## src/rtl/twiddle_pkg.sv

```systemverilog
// Shared types and constants for the FFT twiddle multiplier: W_32^m table
// (cos, -sin) in Q1.8 and the half-frame state encoding.
package twiddle_pkg;

  localparam int TW_FRAC  = 8;
  localparam int TW_TAB_W = 10;
  localparam int TW_TAB_N = 16;

  typedef enum logic {PASS, ROT} half_state_e;

  typedef logic signed [TW_TAB_W-1:0] tw_t;

  // Real part: round(256*cos(2*pi*m/32))
  localparam tw_t TW_COS [TW_TAB_N] = '{
    10'sd256,  10'sd251,  10'sd237,  10'sd213,
    10'sd181,  10'sd142,  10'sd98,   10'sd50,
    10'sd0,   -10'sd50,  -10'sd98,  -10'sd142,
   -10'sd181, -10'sd213, -10'sd237, -10'sd251
  };

  // Imag part: round(-256*sin(2*pi*m/32))
  localparam tw_t TW_NSIN [TW_TAB_N] = '{
    10'sd0,   -10'sd50,  -10'sd98,  -10'sd142,
   -10'sd181, -10'sd213, -10'sd237, -10'sd251,
   -10'sd256, -10'sd251, -10'sd237, -10'sd213,
   -10'sd181, -10'sd142, -10'sd98,  -10'sd50
  };

endpackage

```

## src/rtl/twiddle_rom.sv

```systemverilog
// Registered twiddle lookup: table index in, (c, d) = (cos, -sin) out one
// cycle later. Holds its output when en is low.
module twiddle_rom
  import twiddle_pkg::*;
#(
  parameter int TW_W = 10
) (
  input  logic                   clk,
  input  logic                   rstn,
  input  logic                   en,
  input  logic [3:0]             idx,
  output logic signed [TW_W-1:0] c,
  output logic signed [TW_W-1:0] d
);

  always_ff @(posedge clk or negedge rstn) begin
    if (!rstn) begin
      c <= '0;
      d <= '0;
    end else if (en) begin
      c <= TW_W'(TW_COS[idx]);
      d <= TW_W'(TW_NSIN[idx]);
    end
  end

endmodule

```

## src/rtl/twiddle_mul.sv

```systemverilog
// Complex twiddle multiplier after the radix-2 butterfly: SUM half passes
// (W^0), DIFF half sample k is rotated by W_N^k. 3-cycle fixed latency.
// Build option TWMUL_SAT_EN: saturate results and raise sticky ovf; otherwise wrap.
module twiddle_mul
  import twiddle_pkg::*;
#(
  parameter int IN_W     = 13,
  parameter int OUT_W    = 13,
  parameter int TW_W     = 10,
  parameter int NUM_PAIR = 16
) (
  input  logic                    clk,
  input  logic                    rstn,
  input  logic                    din_valid,
  input  logic signed [IN_W-1:0]  din_re,
  input  logic signed [IN_W-1:0]  din_im,
  output logic                    dout_valid,
  output logic signed [OUT_W-1:0] dout_re,
  output logic signed [OUT_W-1:0] dout_im,
  output logic                    frame_done,
  output logic                    ovf
);

  localparam int CNT_W  = $clog2(NUM_PAIR);
  localparam int STEP   = 16 / NUM_PAIR;
  localparam int PROD_W = IN_W + TW_W;
  localparam int SUM_W  = PROD_W + 1;
  localparam int SH_W   = SUM_W - TW_FRAC;

  localparam logic signed [SUM_W-1:0] RND    = SUM_W'(1 << (TW_FRAC - 1));
  localparam logic signed [SH_W-1:0]  SH_MAX = SH_W'((1 << (OUT_W - 1)) - 1);
  localparam logic signed [SH_W-1:0]  SH_MIN = ~SH_MAX;

  half_state_e      state, state_nxt;
  logic [CNT_W-1:0] sample_cnt, cnt_nxt;
  logic             last_sample;
  logic             rot_last;
  logic [3:0]       tw_idx;

  // Half-frame sequencing; din_valid gaps freeze both state and count.
  always_ff @(posedge clk or negedge rstn) begin
    if (!rstn) begin
      state      <= PASS;
      sample_cnt <= '0;
    end else begin
      state      <= state_nxt;
      sample_cnt <= cnt_nxt;
    end
  end

  always_comb begin
    state_nxt   = state;
    cnt_nxt     = sample_cnt;
    last_sample = (sample_cnt == CNT_W'(NUM_PAIR - 1));
    if (din_valid) begin
      if (last_sample) begin
        cnt_nxt   = '0;
        state_nxt = (state == PASS) ? ROT : PASS;
      end else begin
        cnt_nxt = sample_cnt + CNT_W'(1);
      end
    end
  end

  assign rot_last = din_valid && (state == ROT) && last_sample;
  assign tw_idx   = (state == ROT) ? 4'(32'(sample_cnt) * STEP) : 4'd0;

  // S1: input and twiddle registers
  logic                   v1, fd1;
  logic signed [IN_W-1:0] a1, b1;
  logic signed [TW_W-1:0] c1, d1;

  twiddle_rom #(.TW_W(TW_W)) u_rom (
    .clk  (clk),
    .rstn (rstn),
    .en   (din_valid),
    .idx  (tw_idx),
    .c    (c1),
    .d    (d1)
  );

  always_ff @(posedge clk or negedge rstn) begin
    if (!rstn) begin
      v1  <= 1'b0;
      fd1 <= 1'b0;
      a1  <= '0;
      b1  <= '0;
    end else begin
      v1  <= din_valid;
      fd1 <= rot_last;
      if (din_valid) begin
        a1 <= din_re;
        b1 <= din_im;
      end
    end
  end

  // S2: partial products
  logic                     v2, fd2;
  logic signed [PROD_W-1:0] p_ac, p_bd, p_ad, p_bc;

  always_ff @(posedge clk or negedge rstn) begin
    if (!rstn) begin
      v2   <= 1'b0;
      fd2  <= 1'b0;
      p_ac <= '0;
      p_bd <= '0;
      p_ad <= '0;
      p_bc <= '0;
    end else begin
      v2  <= v1;
      fd2 <= fd1;
      if (v1) begin
        p_ac <= a1 * c1;
        p_bd <= b1 * d1;
        p_ad <= a1 * d1;
        p_bc <= b1 * c1;
      end
    end
  end

  // S3: combine, round half-up, drop fraction bits, fit to OUT_W
  logic signed [SUM_W-1:0] re_sum, im_sum, rnd_re, rnd_im;
  logic signed [SH_W-1:0]  re_sh, im_sh;
  logic [OUT_W-1:0]        re_out, im_out;
  logic                    clip;
  logic                    unused_bits;

  always_comb begin
    re_sum = {p_ac[PROD_W-1], p_ac} - {p_bd[PROD_W-1], p_bd};
    im_sum = {p_ad[PROD_W-1], p_ad} + {p_bc[PROD_W-1], p_bc};
    rnd_re = re_sum + RND;
    rnd_im = im_sum + RND;
    re_sh  = rnd_re[SUM_W-1:TW_FRAC];
    im_sh  = rnd_im[SUM_W-1:TW_FRAC];
  end

`ifdef TWMUL_SAT_EN
  function automatic logic [OUT_W:0] sat(input logic signed [SH_W-1:0] v);
    if (v > SH_MAX)      return {1'b1, SH_MAX[OUT_W-1:0]};
    else if (v < SH_MIN) return {1'b1, SH_MIN[OUT_W-1:0]};
    else                 return {1'b0, v[OUT_W-1:0]};
  endfunction

  logic [OUT_W:0] re_sat, im_sat;

  always_comb begin
    re_sat = sat(re_sh);
    im_sat = sat(im_sh);
    re_out = re_sat[OUT_W-1:0];
    im_out = im_sat[OUT_W-1:0];
    clip   = re_sat[OUT_W] | im_sat[OUT_W];
  end

  assign unused_bits = ^{rnd_re[TW_FRAC-1:0], rnd_im[TW_FRAC-1:0]};

  always_ff @(posedge clk or negedge rstn) begin
    if (!rstn)          ovf <= 1'b0;
    else if (v2 && clip) ovf <= 1'b1;
  end
`else
  always_comb begin
    re_out = re_sh[OUT_W-1:0];
    im_out = im_sh[OUT_W-1:0];
    clip   = 1'b0;
  end

  assign unused_bits = ^{rnd_re[TW_FRAC-1:0], rnd_im[TW_FRAC-1:0],
                         re_sh[SH_W-1:OUT_W], im_sh[SH_W-1:OUT_W], clip};
  assign ovf = 1'b0;
`endif

  always_ff @(posedge clk or negedge rstn) begin
    if (!rstn) begin
      dout_valid <= 1'b0;
      frame_done <= 1'b0;
      dout_re    <= '0;
      dout_im    <= '0;
    end else begin
      dout_valid <= v2;
      frame_done <= fd2;
      if (v2) begin
        dout_re <= re_out;
        dout_im <= im_out;
      end
    end
  end

endmodule

```

## config.mk

```make
export PLATFORM = ihp-sg13g2
export DESIGN_NAME = twiddle_mul
export DESIGN_NICKNAME = d
export VERILOG_FILES = /design/src/rtl/twiddle_pkg.sv /design/src/rtl/twiddle_rom.sv /design/src/rtl/twiddle_mul.sv
export SDC_FILE = /design/constraint.sdc
export NUM_CORES = 2
export LEC_CHECK = 0
export BUFFER_PORTS_ARGS = -buffer_cell sg13g2_buf_4
export CORE_MARGIN = 20
export CORE_UTILIZATION = 45
export CTS_BUF_LIST = sg13g2_buf_4
export DETAILED_ROUTE_END_ITERATION = 16
export PLACE_DENSITY = 0.57
export SLEW_MARGIN = 10
export SYNTH_ARGS = -nofsm -noshare
export SYNTH_HDL_FRONTEND = slang
export SYNTH_SLANG_ARGS = --single-unit
```

## constraint.sdc

```tcl
create_clock -name clk -period 5.93 [get_ports clk]
set_input_delay 1.4825 -clock clk [delete_from_list [all_inputs] [get_ports clk]]
set_output_delay 1.4825 -clock clk [all_outputs]
set_load 0.05 [all_outputs]
```

# [Yosys cells after proc, flatten, opt, wreduce, memory -nomap -nowiden]
# Memory sizes are Yosys's and may differ from the RTL's. A register that Yosys moved wholly into a read port is not among the register bits.
# Cells that the tools add are included.
[word_totals] reg_bits=147 romBits=320 in_bits=29 wordCells=37 n_memories=2
[op_classes] n_addsub=5 multipliers=4 n_eq_ne=1 muxes=3 bitwise_logic=1 n_reduce_logical=5
[mem_list] name="(name not given)" words=16 word_bits=10 rd=1 rd_ports_with_merged_regs=1 write_ports=0 line="twiddle_rom.sv:21" rtl="c <= TW_W'(TW_COS[idx]);"
[mem_list] name="(name not given)" words=16 word_bits=10 rd=1 rd_ports_with_merged_regs=1 write_ports=0 line="twiddle_rom.sv:22" rtl="d <= TW_W'(TW_NSIN[idx]);"
[ops] op="multiplier 13 x 10 -> 21 bit" count=4
[ops] op="adder 21 x 9 -> 21 bit (second input constant)" count=2
[ops] op="adder 21 bit" count=1
[ops] op="subtractor 21 bit" count=1
[ops] op="2-to-1 mux 4 bit" count=2
[ops] op="inverter 4 -> 5 bit" count=1
[ops] op="adder 4 x 1 -> 4 bit (second input constant)" count=1
[ops] op="== test 4 bit (second input constant)" count=1
[ops] op="logical AND 1 bit" count=2
[ops] op="zero test 1 bit" count=2
[ops] op="AND reduction 2 bit" count=1
[ops] op="2-to-1 mux 1 bit" count=1

# [Longest topological paths before layout]
[logic_depth] ltp_word=2 depth_mapped=29 depth_no_buf=21

# [Modules after synthesis]
# From an unflattened synthesis, not the netlist that was laid out.
[hier_totals] hier_cells=4867 area_unflattened_um2=56286.8
[by_module_without_submodules] mod="twiddle_mul" n_inst=1 cells_per_inst=4742 area_each_um2=54332.8
[by_module_without_submodules] mod="twiddle_rom" n_inst=1 cells_per_inst=125 area_each_um2=1954.0

# [Least setup slack after synthesis]
# OpenSTA, ideal clock, no wires.
[synth_timing] path_type="register to register" from="register b1[2]" to="register p_bd[20]" setup_time_ps=129 t_arrival_ps=3230 required_ps=5801 slack_ps=2571 path_stages_with_launch=27 synth_period_minus_slack_ps=3359 path_cell_list="dfrbpq_1 -> buf_8 -> buf_16 -> nand2_1 -> xnor2_1 -> xnor2_1 -> xor2_1 -> xnor2_1 -> buf_8 -> nand3_1 -> and3_1 -> buf_4 -> or4_1 -> buf_2 -> a221oi_1 -> or3_2 -> buf_8 -> nand3_1 -> a221oi_1 -> nor3_2 -> o21ai_1 -> and3_1 -> o21ai_1 -> a21o_1 -> a221oi_1 -> xnor2_1 -> a21oi_1"
[synth_between] elab_chain_cells=1
[synth_lines] item="from (decl)" line="twiddle_mul.sv:70" rtl="logic signed [IN_W-1:0] a1, b1;"
[synth_lines] item="from (signal assigned)" line="twiddle_mul.sv:93" rtl="b1 <= din_im;"
[synth_lines] item="multiplier 13 x 10 -> 21 bit" line="twiddle_mul.sv:115" rtl="p_bd <= b1 * d1;"
[synth_lines] item="to (signal assigned)" line="twiddle_mul.sv:115"
[synth_lines] item="to (decl)" line="twiddle_mul.sv:100" rtl="logic signed [PROD_W-1:0] p_ac, p_bd, p_ad, p_bc;"
# No other way between the ends.
# A chain may end at the register's enable or synchronous reset.

# [Worst setup path after layout]
[layout_timing] from="register b1[2]" to="register p_bc[20]"
[layout_between] elab_chain_cells=1
[layout_lines] item="multiplier 13 x 10 -> 21 bit" line="twiddle_mul.sv:117" rtl="p_bc <= b1 * c1;"
[layout_lines] item="to (signal assigned)" line="twiddle_mul.sv:117"
[layout_lines] item="to (decl)" line="twiddle_mul.sv:100"
# No other way between the ends.

==> results.ini <==
[drt]
detailedRoute.firstIterationViolations=1856
routed-wl-metal3_mm=61.7
metal2_length_mm=65.8
first_pass_iters=5
metal4RoutedLength_mm=5.03
postRouteAntennaNets=0
routedWlPerCell_um=25.6
drc=0
viasPerCell=6.31
vias=32700
top_signal_layer_used=Metal5
drt-total-wl_mm=133

[die]
initial_standard_cell_utilization_of_the_core=0.455
floorplan.die_area_um2=162000
placement_rows=95
die-height_um=403
dieWidth_um=403
num_tap_cells=0
num_io_pins=58
coreArea_um2=130000

[sta]
finalHoldViolations=0
worst_hold_slack_ns=0.200
period_share=0.753
fanout_violations=1
timing.max_slew.rel_slack=0.840
worst-slew-pin-transition_ns=0.401
finalSetupTns_ns=0
setup_repair_after_global_routing_missed_its_margin=false
final.min_clock_period_ns=4.47
finalSetupViolations=0
timing_max_transition_violations_final=0
clock-skew-final_ns=0.0242
fmax_mhz=224

[finish]
area_growth_syn_to_layout_pct=-2.24
antenna_diode_instance_count=0
fillerInstances=8473
drive_above_1_share=0.0247
finish.utilization=0.445
nets=5208

[setup_path]
critPathArrivalTime_ns=4.80
cp_top_family=compound AO/OA/AOI/OAI gates
critical-path-slowest-cell=a221oi_1
worst_path_largest_cell_delay_ns=0.24
cp.buffers_inverters=7
worstSetupEndpointType=flip-flop
cp_max_fo=8
worstPathRequired_ns=6.27
critPathKind=flip-flop to flip-flop
worstSetupStartpointType=flip-flop
path_common_cell=buf_1

[global_routing]
grtUsageTotal=0.104
grt_antenna_before_repair=1
grt-ovfl-total=0
largest_net_degree_at_the_start_of_global_routing=17
grt_pass1_vias=30900
grt_first_pass_wirelength_mm=203

[clock_tree]
post-cts-setup-buffer-count=0
clock_sink_count=166
numCtsBuffers=49
max_clock_buf_depth=3
root_buffer=buf_4
ctsResizeCount=0
clkLatencyLatePin_ns=0.47
h-tree-depth=5
cts_tree=built
post_cts_hold_buffer_count=0
clkTransAtPathRegs_ns=0.05

[job]
maxCapViolCount=0

[placement]
place_congestion=0.481
port_buffers=56
dpl_hpwl_mm=111

[synth]
yosysUniqueCellTypes=40
synthesis.nets=5230
ys_seq_area_frac=0.137
synth.cell_area_um2=59300
synth-seq-cells=166
post_synth.cell_area_avg_um2=11.4
post_synth_inst_count=5201
ys_warns=1

[min_path]
min-delay-path-class=flip-flop to flip-flop

[run_status]
violations=max-fanout violations
run_status=complete, but fails checks

per-stage QoR:
step | instances | setup slack [ns] | area (um2)
4_1_cts | 5183 | 1.51 | 58000
2_1_floorplan | 5201 | 2.57 | 59300
3_3_place_gp | 5128 | 1.57 | 57200
6_report | 5183 | 1.46 | 58000
3_5_place_dp | 5128 | 1.50 | 57200
5_1_grt | 5183 | 1.06 | 58000
worst paths after layout:
path | from | end | slack (ns) | cells after the start
max | b1[2] | p_bc[20] | 1.46 | 27
min | fd2 | frame_done | 0.20 | 0
max reg2reg | b1[2] | p_bc[20] | 1.46 | 27
min reg2reg | fd2 | frame_done | 0.20 | 0
max in group asynchronous | rstn | dout_re[5] | 3.45 | 6
min in group asynchronous | rstn | a1[7] | 1.29 | 1
worst reg2reg max path, stage by stage, from the launching register on:
cell      delay [ns]
dfrbpq_1        0.19
buf_1           0.16
buf_1           0.20
buf_1           0.22
buf_1           0.22
buf_1           0.21
buf_1           0.18
a22oi_1         0.09
o21ai_1         0.18
xor2_1          0.16
xnor2_1         0.21
xnor2_1         0.13
xnor2_1         0.12
nor2_1          0.10
o21ai_1         0.11
nor2_1          0.23
inv_1           0.07
a221oi_1        0.24
o21ai_1         0.14
nand3_1         0.09
nand3_1         0.13
a221oi_1        0.24
o21ai_1         0.19
a21oi_2         0.14
a221oi_1        0.07
nor3_2          0.12
xnor2_1         0.10
mux2_1          0.10
synth_stat cells, drive strengths merged:
cell type / instances / share of area
a22oi: 132 / 0.024
xnor2: 721 / 0.18
and3: 28 / 0.0060
a21o: 100 / 0.021
dfrbpq: 166 / 0.14
nor3: 65 / 0.010
tielo: 1 / 0.00012
nand4: 78 / 0.014
inv: 152 / 0.014
nor2b: 99 / 0.015
buf: 525 / 0.097
nand2b: 151 / 0.023
or4: 5 / 0.0012
a21oi: 359 / 0.056
and2: 125 / 0.019
nor4: 12 / 0.0026
or2: 128 / 0.020
and4: 9 / 0.0022
o21ai: 555 / 0.085
nand2: 861 / 0.11
or3: 17 / 0.0037
nand3b: 21 / 0.0045
xor2: 232 / 0.057
mux2: 66 / 0.020
a221oi: 69 / 0.017
nand3: 116 / 0.018
nor2: 408 / 0.050
cells by family after synthesis:
group	count (synthesis)	synth area share
and+or+nand+nor	2123	0.295
AOI/OAI and AO/OA	1215	0.203
xor gates and xnor gates	953	0.233
buffers and inverters	677	0.111
DFF	166	0.137
muxes	66	0.0202
other	1	0.000122
placed cells by master (no fill, tap or decap), drive strengths merged, types with 116 or more instances in the layout:
cell type / synthesis / layout
buf: 525 / 501
nand2: 861 / 861
nand2b: 151 / 151
or2: 128 / 128
xor2: 232 / 232
xnor2: 721 / 721
o21ai: 555 / 555
nor2: 408 / 408
dfrbpq: 166 / 166
a22oi: 132 / 132
inv: 152 / 158
nand3: 116 / 116
a21oi: 359 / 359
and2: 125 / 125
sequential cells by signal, indices dropped and copies added (netlist names), 4 cells and up:
signal      flops
b1             13
p_ad           21
u_rom.c        10
dout_im        13
u_rom.d         9
p_ac           21
p_bc           21
p_bd           21
dout_re        13
a1             13
sample_cnt      4
routing by layer:
metal,vias to the layer above,GRT usage
Metal1,17100,-
Metal2,14800,0.245
Metal3,760,0.177
Metal4,6,0.000336
Metal5,-,0
layout make-up:
| type | instances | area, um2 | share of cell area |
|---|---|---|---|
| clock inverter | 6 | 32.7 | 0.000563 |
| timing repair buffer | 452 | 3690 | 0.0636 |
| sequential | 166 | 8130 | 0.140 |
| clock buffer | 49 | 711 | 0.0123 |
| inverter | 152 | 829 | 0.0143 |
| multi-input combinational | 4357 | 44600 | 0.769 |
| tie | 1 | 7.26 | 0.000125 |
Power is not shown: default switching activity piles up to over one toggle a cycle in this logic, so the estimate is an artifact.
